### src/rtl/wishbone_dev_pipelined.sv
// wishbone_dev_pipelined
//
// Wishbone B4 pipelined-mode device adapter. Bus requests are queued in an
// in-order command FIFO and presented one at a time to a local device through
// a simple request/ack/err handshake. Each queued request produces exactly one
// registered ack_o or err_o. A head request that waits TIMEOUT cycles without
// a device response is terminated with err_o.
//
// Ports
//   clk_i, rst_i        clock (rising edge) and synchronous active-high reset
//   cyc_i, stb_i        bus cycle / strobe; cyc_i low flushes everything queued
//   we_i, adr_i, dat_i, sel_i
//                       request attributes captured when the request is accepted
//   dat_o               read data, valid with ack_o
//   ack_o, err_o        one-cycle termination per accepted request
//   stall_o             FIFO full, request not accepted
//   request             FIFO head valid
//   write_en, address, write_data, byte_en
//                       head request attributes, stable until the head is popped
//   read_data           device read data, captured on an ack of a read
//   ack, err            device completes / fails the head request

module wishbone_dev_pipelined #(
  parameter int ADR_WIDTH = 8,
  parameter int DAT_WIDTH = 8,
  parameter int SEL_WIDTH = DAT_WIDTH / 8,
  parameter int DEPTH     = 4,
  parameter int TIMEOUT   = 16
) (
  input  logic                 clk_i,
  input  logic                 rst_i,
  input  logic                 cyc_i,
  input  logic                 stb_i,
  input  logic                 we_i,
  input  logic [ADR_WIDTH-1:0] adr_i,
  input  logic [DAT_WIDTH-1:0] dat_i,
  input  logic [SEL_WIDTH-1:0] sel_i,
  output logic [DAT_WIDTH-1:0] dat_o,
  output logic                 ack_o,
  output logic                 err_o,
  output logic                 stall_o,
  output logic                 request,
  output logic                 write_en,
  output logic [ADR_WIDTH-1:0] address,
  output logic [DAT_WIDTH-1:0] write_data,
  output logic [SEL_WIDTH-1:0] byte_en,
  input  logic [DAT_WIDTH-1:0] read_data,
  input  logic                 ack,
  input  logic                 err
);

  localparam int PTR_W = $clog2(DEPTH);
  // A zero TIMEOUT disables the watchdog; keep a 1-bit counter so the
  // declarations stay legal.
  localparam int CNT_W = (TIMEOUT > 0) ? $clog2(TIMEOUT + 1) : 1;

  localparam logic [PTR_W:0]   FULL_CNT  = (PTR_W + 1)'(DEPTH);
  localparam logic [CNT_W-1:0] TMO_LIMIT = CNT_W'(TIMEOUT);
  localparam bit               TMO_EN    = (TIMEOUT > 0);

  typedef struct packed {
    logic                 we;
    logic [ADR_WIDTH-1:0] adr;
    logic [DAT_WIDTH-1:0] dat;
    logic [SEL_WIDTH-1:0] sel;
  } entry_t;

  entry_t           fifo_mem [DEPTH];
  entry_t           head;
  logic [PTR_W-1:0] rd_ptr;
  logic [PTR_W-1:0] wr_ptr;
  logic [PTR_W:0]   count;
  logic [CNT_W-1:0] tmo_cnt;

  logic full;
  logic push;
  logic pop;
  logic pop_err;
  logic waiting;
  logic timeout_hit;

  // Bus side: full alone decides stall, so a pop in the same cycle never
  // opens a slot for a push.
  assign full    = (count == FULL_CNT);
  assign stall_o = full;
  assign push    = cyc_i && stb_i && !full;

  // Device side: the head entry drives the device directly.
  assign head       = fifo_mem[rd_ptr];
  assign request    = (count != '0);
  assign write_en   = head.we;
  assign address    = head.adr;
  assign write_data = head.dat;
  assign byte_en    = head.sel;

  // The watchdog only fires when the device gave no answer this cycle, so a
  // late ack or err on the terminal cycle still wins.
  assign waiting     = request && !ack && !err;
  assign timeout_hit = TMO_EN && waiting && (tmo_cnt == TMO_LIMIT);
  assign pop         = request && (ack || err || timeout_hit);
  assign pop_err     = err || timeout_hit;

  // Entry storage needs no reset; occupancy is tracked by the pointers.
  always_ff @(posedge clk_i) begin
    if (push) begin
      fifo_mem[wr_ptr] <= {we_i, adr_i, dat_i, sel_i};
    end
  end

  always_ff @(posedge clk_i) begin
    if (rst_i) begin
      rd_ptr  <= '0;
      wr_ptr  <= '0;
      count   <= '0;
      tmo_cnt <= '0;
      ack_o   <= 1'b0;
      err_o   <= 1'b0;
      dat_o   <= '0;
    end else if (!cyc_i) begin
      // Abort: drop everything queued and any termination scheduled for the
      // next cycle. dat_o keeps its last value.
      rd_ptr  <= '0;
      wr_ptr  <= '0;
      count   <= '0;
      tmo_cnt <= '0;
      ack_o   <= 1'b0;
      err_o   <= 1'b0;
    end else begin
      if (push) begin
        wr_ptr <= wr_ptr + PTR_W'(1);
      end
      if (pop) begin
        rd_ptr <= rd_ptr + PTR_W'(1);
      end

      if (push && !pop) begin
        count <= count + (PTR_W + 1)'(1);
      end else if (pop && !push) begin
        count <= count - (PTR_W + 1)'(1);
      end

      ack_o <= pop && !pop_err;
      err_o <= pop && pop_err;

      if (pop && !pop_err && !head.we) begin
        dat_o <= read_data;
      end

      if (pop || !request) begin
        tmo_cnt <= '0;
      end else if (TMO_EN) begin
        tmo_cnt <= tmo_cnt + CNT_W'(1);
      end
    end
  end

endmodule

### config.mk
export PLATFORM = ihp-sg13g2
export DESIGN_NAME = wishbone_dev_pipelined
export DESIGN_NICKNAME = d
export VERILOG_FILES = /design/src/rtl/wishbone_dev_pipelined.sv
export SDC_FILE = /design/constraint.sdc
export NUM_CORES = 1
export LEC_CHECK = 0
export ABC_CLOCK_PERIOD_IN_PS = 1400
export BUFFER_PORTS_ARGS = -buffer_cell sg13g2_buf_2
export CAP_MARGIN = 5
export CORE_MARGIN = 20
export CORE_UTILIZATION = 50
export DETAILED_ROUTE_END_ITERATION = 6
export GPL_TIMING_DRIVEN = 0
export PLACE_DENSITY = 0.69
export SYNTH_ARGS = -nofsm -noshare
export SYNTH_HDL_FRONTEND = slang
export SYNTH_SLANG_ARGS = --single-unit
### constraint.sdc
create_clock -name clk_i -period 1.4 [get_ports clk_i]
set_clock_uncertainty 0.15 [all_clocks]
set_input_delay 0.28 -clock clk_i [delete_from_list [all_inputs] [get_ports clk_i]]
set_output_delay 0.28 -clock clk_i [all_outputs]
set_load 0.01 [all_outputs]
==> results.md, run 1 <==
- Overall Global Routing Usage: 6.560%
- Most instantiated cells after synthesis: dfrbpq_1, mux2_1, mux4_1, nor2_1, nand2_1
- MaxCap Viol Count: 0
- TritonCTS buffer count: 17
- Final WS setup: -0.1189 ns
- CP Class: flop to output pin
- Reg2Reg Setup Slack: -0.04 ns
- Data required, critical path: 0.97 ns
- Synth Area per Inst: 26.65 um^2
- Synth warn: 1
- Min-Delay Path Class: input port to flop
- Metal3 usage: 10.02%
- Total power: 6135 uW
- GRT Metal2 Usage: 17.04%
- Post-DP HPWL: 9035 um
- Worst slew pin tran: 0.2016 ns
- Worst hold stages: 4
- Combinational share of power: 9.1%
- Maximum vdd drop: 6.369 mV
- Min cycle time layout: 1.519 ns
- Row count: 32
- H-tree levels: 4
- Fraction of layout cells with a size suffix above 1: 24.72%
- Vias in the first global route: 2944
- Root Buffer: buf_4
- Mux cell area share after synthesis: 26.24%
- Initial DRC Count: 64
- GRT Max-Usage Layer: Metal2
- Hold Violations, Final: 0
- Clock Sinks: 96
- Placed Area: 0.009081 mm^2
- First-pass GRT wire length: 19240 um
- Yosys reg bits: 96
- Sequential power share: 66.5%
- Clk pwr share: 24.4%
- Compound-cell area share of the yosys netlist: 1.714%
- Detail Route Antenna Nets: 0
- Die ar.: 0.02700 mm^2
- Starting Density: 51.60%
- GRT overflow: 0
- Clock latency on the worst-skew pair: 0.34 ns
- WL/cell: 24.04 um
- Status: complete, but fails checks
- Largest family of logic cells by synthesized area: multiplexers
- # diodes: 0
- PortBufs: 61
- Register area share after synthesis: 60.85%
- Simple-gate area share of the yosys netlist: 6.549%
- Die Span Y: 164.3 um
- Slew HR: 91.96%
- CTS tree: done
- Pleak: 0.3599 uW
- R2r endpoint: dat_o[1]
- Core Box Area: 0.01498 mm^2
- Switch share: 14.87%
- Syn-to-layout area delta: 37.84%
- Remaining DRCs: 0
- Most frequent cell after synthesis: dfrbpq_1
- Hold Crit Start: err
- Total wire length: 12840 um
- Xor/xnor cell area share of the yosys netlist: 1.690%
- FMAX: 0.6584 GHz
- Vias: 2702
- Post-synth design cell area: 0.007729 mm^2
- Pins over their fanout limit: 1
- CTS max path bufs: 2
- Startpoint types: flop
- Hold_ws: 0.02636 ns
- Placer Congestion: 0.4965
- Clk slew on worst S/H paths: 0.03 ns
- Final period utilization: 108.5%
- CP top delay family: buffers and inverters
- Endpoints failing setup: 26
- Unique masters post-synth: 28
- Critical Path, Cell by Cell: buf_16, buf_16, buf_16, mux4_1, buf_2
- IO Pins: 62
- Die extent in x: 164.3 um
- Crit path buf inv count: 4
- Crit-path slowest cell: mux4_1
- Initial antenna violation count: 0
- Top cell type's share of synthesized area: 60.85%
- R2R depth: 8
- Vias per inst: 5.060
- Tap cells: 0
- Largest area contributor in the netlist: dfrbpq_1
- Worst setup EP type: output pin
- CP peak stage delay: 0.23 ns
- Unrepaired setup endpoints after global routing: true
- Final nets: 568
- Int Pwr: 5222 uW
- Cell area after layout: 0.01065 mm^2
- PD cells: 575.8 mW/mm^2
- Max Slew Vio Count: 0
- CP dominant cell by count: buf_16
- Worst EP arrival: 1.09 ns
- Pre-CTS setup slack: -0.6874 ns
- Main flop type after synthesis: dfrbpq_1
- Hold EP: ack_o
- Top cells by area, synth: dfrbpq_1, mux2_1, mux4_1
- Sw power: 912.5 uW
- Failing checks: max-fanout violations, negative setup slack
- Largest net degree at the start of global routing: 17
- Crit Path Max Fanout: 8
- Post-Syn Instances: 290
- First-pass detailed-route iteration total: 4
- Metal4 usage: 0%
layer usage:
layer / wire, um / share of wire [%] / vias up
Metal1: - / - / 1530
Metal2: 7349 / 57 / 1158
Metal3: 5405 / 42 / 14
Metal4: 80 / 0.62 / 0
Metal5: 0 / 0 / -
power groups by stage:
stage,Combinational [uW],Clock [uW],Sequential [uW]
detailed placement,467,0,4120
global placement,455,0,4120
global route,604,1630,4090
CTS,540,1540,4080
floorplan,310,0,4100
finish,556,1500,4080
worst max path at each step:
stage | endpoint | cells after the start | from | slack (ns)
after floorplan | dat_o[5] | 6 | flop | 0.07
after global placement | fifo_mem[3][10] | 7 | cyc_i | -0.13
after detailed placement | address[6] | 6 | flop | -0.69
after CTS | address[6] | 5 | flop | -0.15
after global routing | address[0] | 5 | flop | -0.18
final | address[0] | 5 | flop | -0.12
area by class of cell:
| class | instances | area [um^2] |
|---|---|---|
| plain buffers | 12 | 248.6 |
| clock buffers | 17 | 391.9 |
| fillers | 620 | 4326 |
| inverters | 5 | 27.22 |
| multi-input cells | 174 | 2850 |
| flip-flops and latches | 96 | 4710 |
| tie cells | 96 | 696.7 |
| repair buffers | 134 | 1729 |
placed cells by master, fill, tap and decap left out, types with 2 or more instances in the layout:
master and count:
or2_1 2, nand4_1 2, buf_16 7, mux4_1 18, mux2_1 74, inv_1 5, xor2_1 5, nor3_1 2
nand2_1 9, buf_2 72, buf_1 21, dfrbpq_2 4, a21oi_2 4, nand3_1 2, buf_4 4, xnor2_1 4
nand2_2 6, nor2_1 15, dlygate4sd3_1 28, nand3b_1 2, and2_1 3, nand2b_1 9, nor2_2 2, buf_8 31
dfrbpq_1 92, tiehi 96, o21ai_1 2, a21oi_1 8
registers in the layout, summed over array words and instances, names as in the netlist, named ones only:
name      flops
wr_ptr        2
dat_o         8
ack_o         1
tmo_cnt       5
count         3
err_o         1
fifo_mem     72
rd_ptr        2
stage by stage:
step,TNS [ns],util [%],cells
2_1_floorplan,0,-,385
3_3_place_gp,-4.562,59.90,446
3_5_place_dp,-33.55,60.62,461
4_1_cts,-2.642,68.90,521
5_1_grt,-3.924,71.12,534
6_report,-1.920,71.12,534
timing repair:
item	4_1_cts	5_1_grt
setup buffers	20	11
setup endpoints to repair	94	62
resized for setup	56	28
hold buffers	25	3
pin swaps	3	6
endpoints found under the hold margin	44	11
logic make-up (layout without fill, tap and decap cells):
family | Yosys count | count (layout)
mux | 92 | 92
flops | 96 | 96
other cells | 1 | 96
simple gates | 59 | 59
xor+xnor | 9 | 9
buf+inv | 19 | 168
compound gates | 14 | 14
worst reg2reg max path, delay by kind of cell, from the launching register on:
family          cells  stage delay [ns]
buf+inv             4             0.36
mux                 1             0.26
simple gates        2             0.26
flops               1             0.21
compound gates      1             0.07
Power figures use the tool's default switching activity.
==> inputs of run 2 (changes only) <==
- ABC_CLOCK_PERIOD_IN_PS: 1400 -> 1300
- PLACE_DENSITY: 0.69 -> 0.72
- RECOVER_POWER: default -> 50
- clock period: 1.4 -> 1.3 ns (I/O delays scaled with it)
==> results.md, run 2 (synthesis results as in run 1) <==
- Slew HR: 89.35% (was 91.96%)
- Crit path buf inv count: 4 (unchanged)
- Row count: 32 (unchanged)
- Commonest non-fill, non-tap cell in the layout: tiehi (unchanged)
- Largest register by flop count: fifo_mem (unchanged)
- Root Buffer: buf_4 (unchanged)
- Clock latency on the worst-skew pair: 0.34 ns (about the same)
- Hold Violations, Final: 0 (unchanged)
- CTS max path bufs: 2 (unchanged)
- Final nets: 590 (was 568)
- Min cycle time layout: 1.549 ns
- IO Pins: 62 (unchanged)
- PD cells: 614.7 mW/mm^2 (was 575.8 mW/mm^2)
- Cell count after placement: 461 (unchanged)
- Overall Global Routing Usage: 7.329% (was 6.560%)
- Remaining DRCs: 0 (unchanged)
- Endpoints failing setup: 93 (was 26)
- Startpoint types: flop (unchanged)
- Cell area after layout: 0.01115 mm^2 (was 0.01065 mm^2)
- Total wire length: 14850 um (was 12840 um)
- Pleak: 0.3410 uW (was 0.3599 uW)
- Crit-path slowest cell: mux4_1 (unchanged)
- Most frequent cells in the layout: tiehi, dfrbpq_1, mux2_1, buf_2, buf_1 (was tiehi, dfrbpq_1, mux2_1, buf_2, buf_8)
- Unrepaired setup endpoints after global routing: true (unchanged)
- Data required, critical path: 0.89 ns (was 0.97 ns)
- Initial antenna violation count: 0 (unchanged)
- Fraction of layout cells with a size suffix above 1: 24.52% (was 24.72%)
- Critical Path, Cell by Cell: buf_16, buf_16, buf_16, mux4_1, buf_2 (unchanged)
- Initial DRC Count: 153 (was 64)
- Fill count: 572 (was 620)
- Worst hold stages: 4 (unchanged)
- First-pass detailed-route iteration total: 4 (unchanged)
- Worst EP arrival: 1.14 ns (was 1.09 ns)
- Crit Path Max Fanout: 8 (unchanged)
- Placed Area: 0.009088 mm^2 (was 0.009081 mm^2)
- Vias per inst: 5.245 (was 5.060)
- Detail Route Antenna Nets: 0 (unchanged)
- Largest net degree at the start of global routing: 17 (unchanged)
- Non-filler instance count after layout: 571 (was 534)
- Final period utilization: 119.1%
- GRT overflow: 0 (unchanged)
- Vias: 2995 (was 2702)
- Max Slew Vio Count: 0 (unchanged)
- Die ar.: 0.02700 mm^2 (unchanged)
- Flip-flop and latch area: 0.004710 mm^2 (unchanged)
- Clk slew on worst S/H paths: 0.04 ns (was 0.03 ns)
- Syn-to-layout area delta: 44.27% (was 37.84%)
- CP Depth: 5 (unchanged)
- Hold EP: err_o (was ack_o)
- Hold Crit Start: err (unchanged)
- CP dominant cell by count: buf_16 (unchanged)
- Die Span Y: 164.3 um (unchanged)
- Tap cells: 0 (unchanged)
- Placer Congestion: 0.4953 (was 0.4965)
- First-pass GRT wire length: 21860 um (was 19240 um)
- Failing checks: max-fanout violations, negative setup slack (unchanged)
- Maximum vdd drop: 12.75 mV (was 6.369 mV)
- Vias in the first global route: 3214 (was 2944)
- Final WS setup: -0.2489 ns (was -0.1189 ns)
- WL/cell: 26.00 um (was 24.04 um)
- Core Box Area: 0.01498 mm^2 (unchanged)
- TritonCTS buffer count: 17 (unchanged)
- Status: complete, but fails checks (unchanged)
- Multi-input gate area: 0.002890 mm^2 (was 0.002850 mm^2)
- FMAX: 0.6456 GHz
- Top flop regs: fifo_mem (72), dat_o (8), tmo_cnt (5) (unchanged)
- Reg2Reg Setup Slack: -0.12 ns (was -0.04 ns)
- Pins over their fanout limit: 1 (unchanged)
- MaxCap Viol Count: 0 (unchanged)
- Max reg flops: 72 (unchanged)
- CTS tree: done (unchanged)
- CP Class: flop to output pin (unchanged)
- R2R depth: 10 (was 8)
- PortBufs: 61 (unchanged)
- Die extent in x: 164.3 um (unchanged)
- CP peak stage delay: 0.25 ns (was 0.23 ns)
- Min-Delay Path Class: input port to flop (unchanged)
- Clock Sinks: 96 (unchanged)
- CP top delay family: buffers and inverters (unchanged)
- Post-DP HPWL: 9395 um (was 9035 um)
- Worst setup EP type: output pin (unchanged)
- Starting Density: 51.60% (unchanged)
- R2r endpoint: fifo_mem[2][13] (was dat_o[1])
- RR Startpoint: count[0]
- Worst slew pin tran: 0.2670 ns (was 0.2016 ns)
- H-tree levels: 4 (unchanged)
- # diodes: 0 (unchanged)
==> run 2: layout make-up <==
type | instances | share of cell area [%]
Sequential cell | 96 | 42.24
Multi-Input combinational cell | 174 | 25.92
Timing Repair Buffer | 157 | 18.16
Tie cell | 96 | 6.248
Clock buffer | 32 | 4.491
Buffer | 11 | 2.685
Inverter | 5 | 0.2603
==> run 2: worst min-delay path: stages <==
cell and delay (ns):
buf_2 0.06, inv_1 0.04, o21ai_1 0.05, and2_1 0.07
==> run 2: layer usage <==
layer | vias up | GRT usage (%) | wire length (um)
Metal1 | 1594 | - | -
Metal2 | 1351 | 19.88 | 8705
Metal3 | 50 | 10.54 | 5719
Metal4 | 0 | 0 | 421
Metal5 | - | 0 | 0
==> run 2: how the worst max path moves through the flow <==
stage,start,end,slack [ns]
after floorplan,flop,dat_o[5],-0.02
after global placement,cyc_i,fifo_mem[3][9],-0.20
after detailed placement,flop,write_data[4],-0.78
after CTS,flop,write_data[4],-0.24
after global routing,flop,write_data[4],-0.32
final,flop,write_data[4],-0.25
==> run 2: power by group <==
part           internal, uW  total [uW]  switching [uW]
logic                   400         638             239
registers              4310        4400            90.3
clock network          1060        1810             754
total                  5770        6850            1080
==> run 2: repair_timing <==
action	in CTS	in global routing
resized for setup	87	31
pin swaps	15	6
setup buffers	31	28
endpoints found under the hold margin	78	2
endpoints found under the setup margin	97	78
cloned	0	0
hold buffers	28	1
==> run 2: through the flow <==
stage	TNS, ns	utilization (%)	total power (uW)	worst slack [ns]	hold slack [ns]
after floorplan	-0.09434	-	4745	-0.01857	0.1442
after global placement	-9.169	59.94	4928	-0.2020	0.1407
after detailed placement	-38.63	60.67	4950	-0.7817	0.1459
after CTS	-4.845	72.52	6845	-0.2419	0.0003521
after global routing	-14.21	74.44	7060	-0.3190	0.01894
final	-7.522	74.44	6855	-0.2489	0.03112
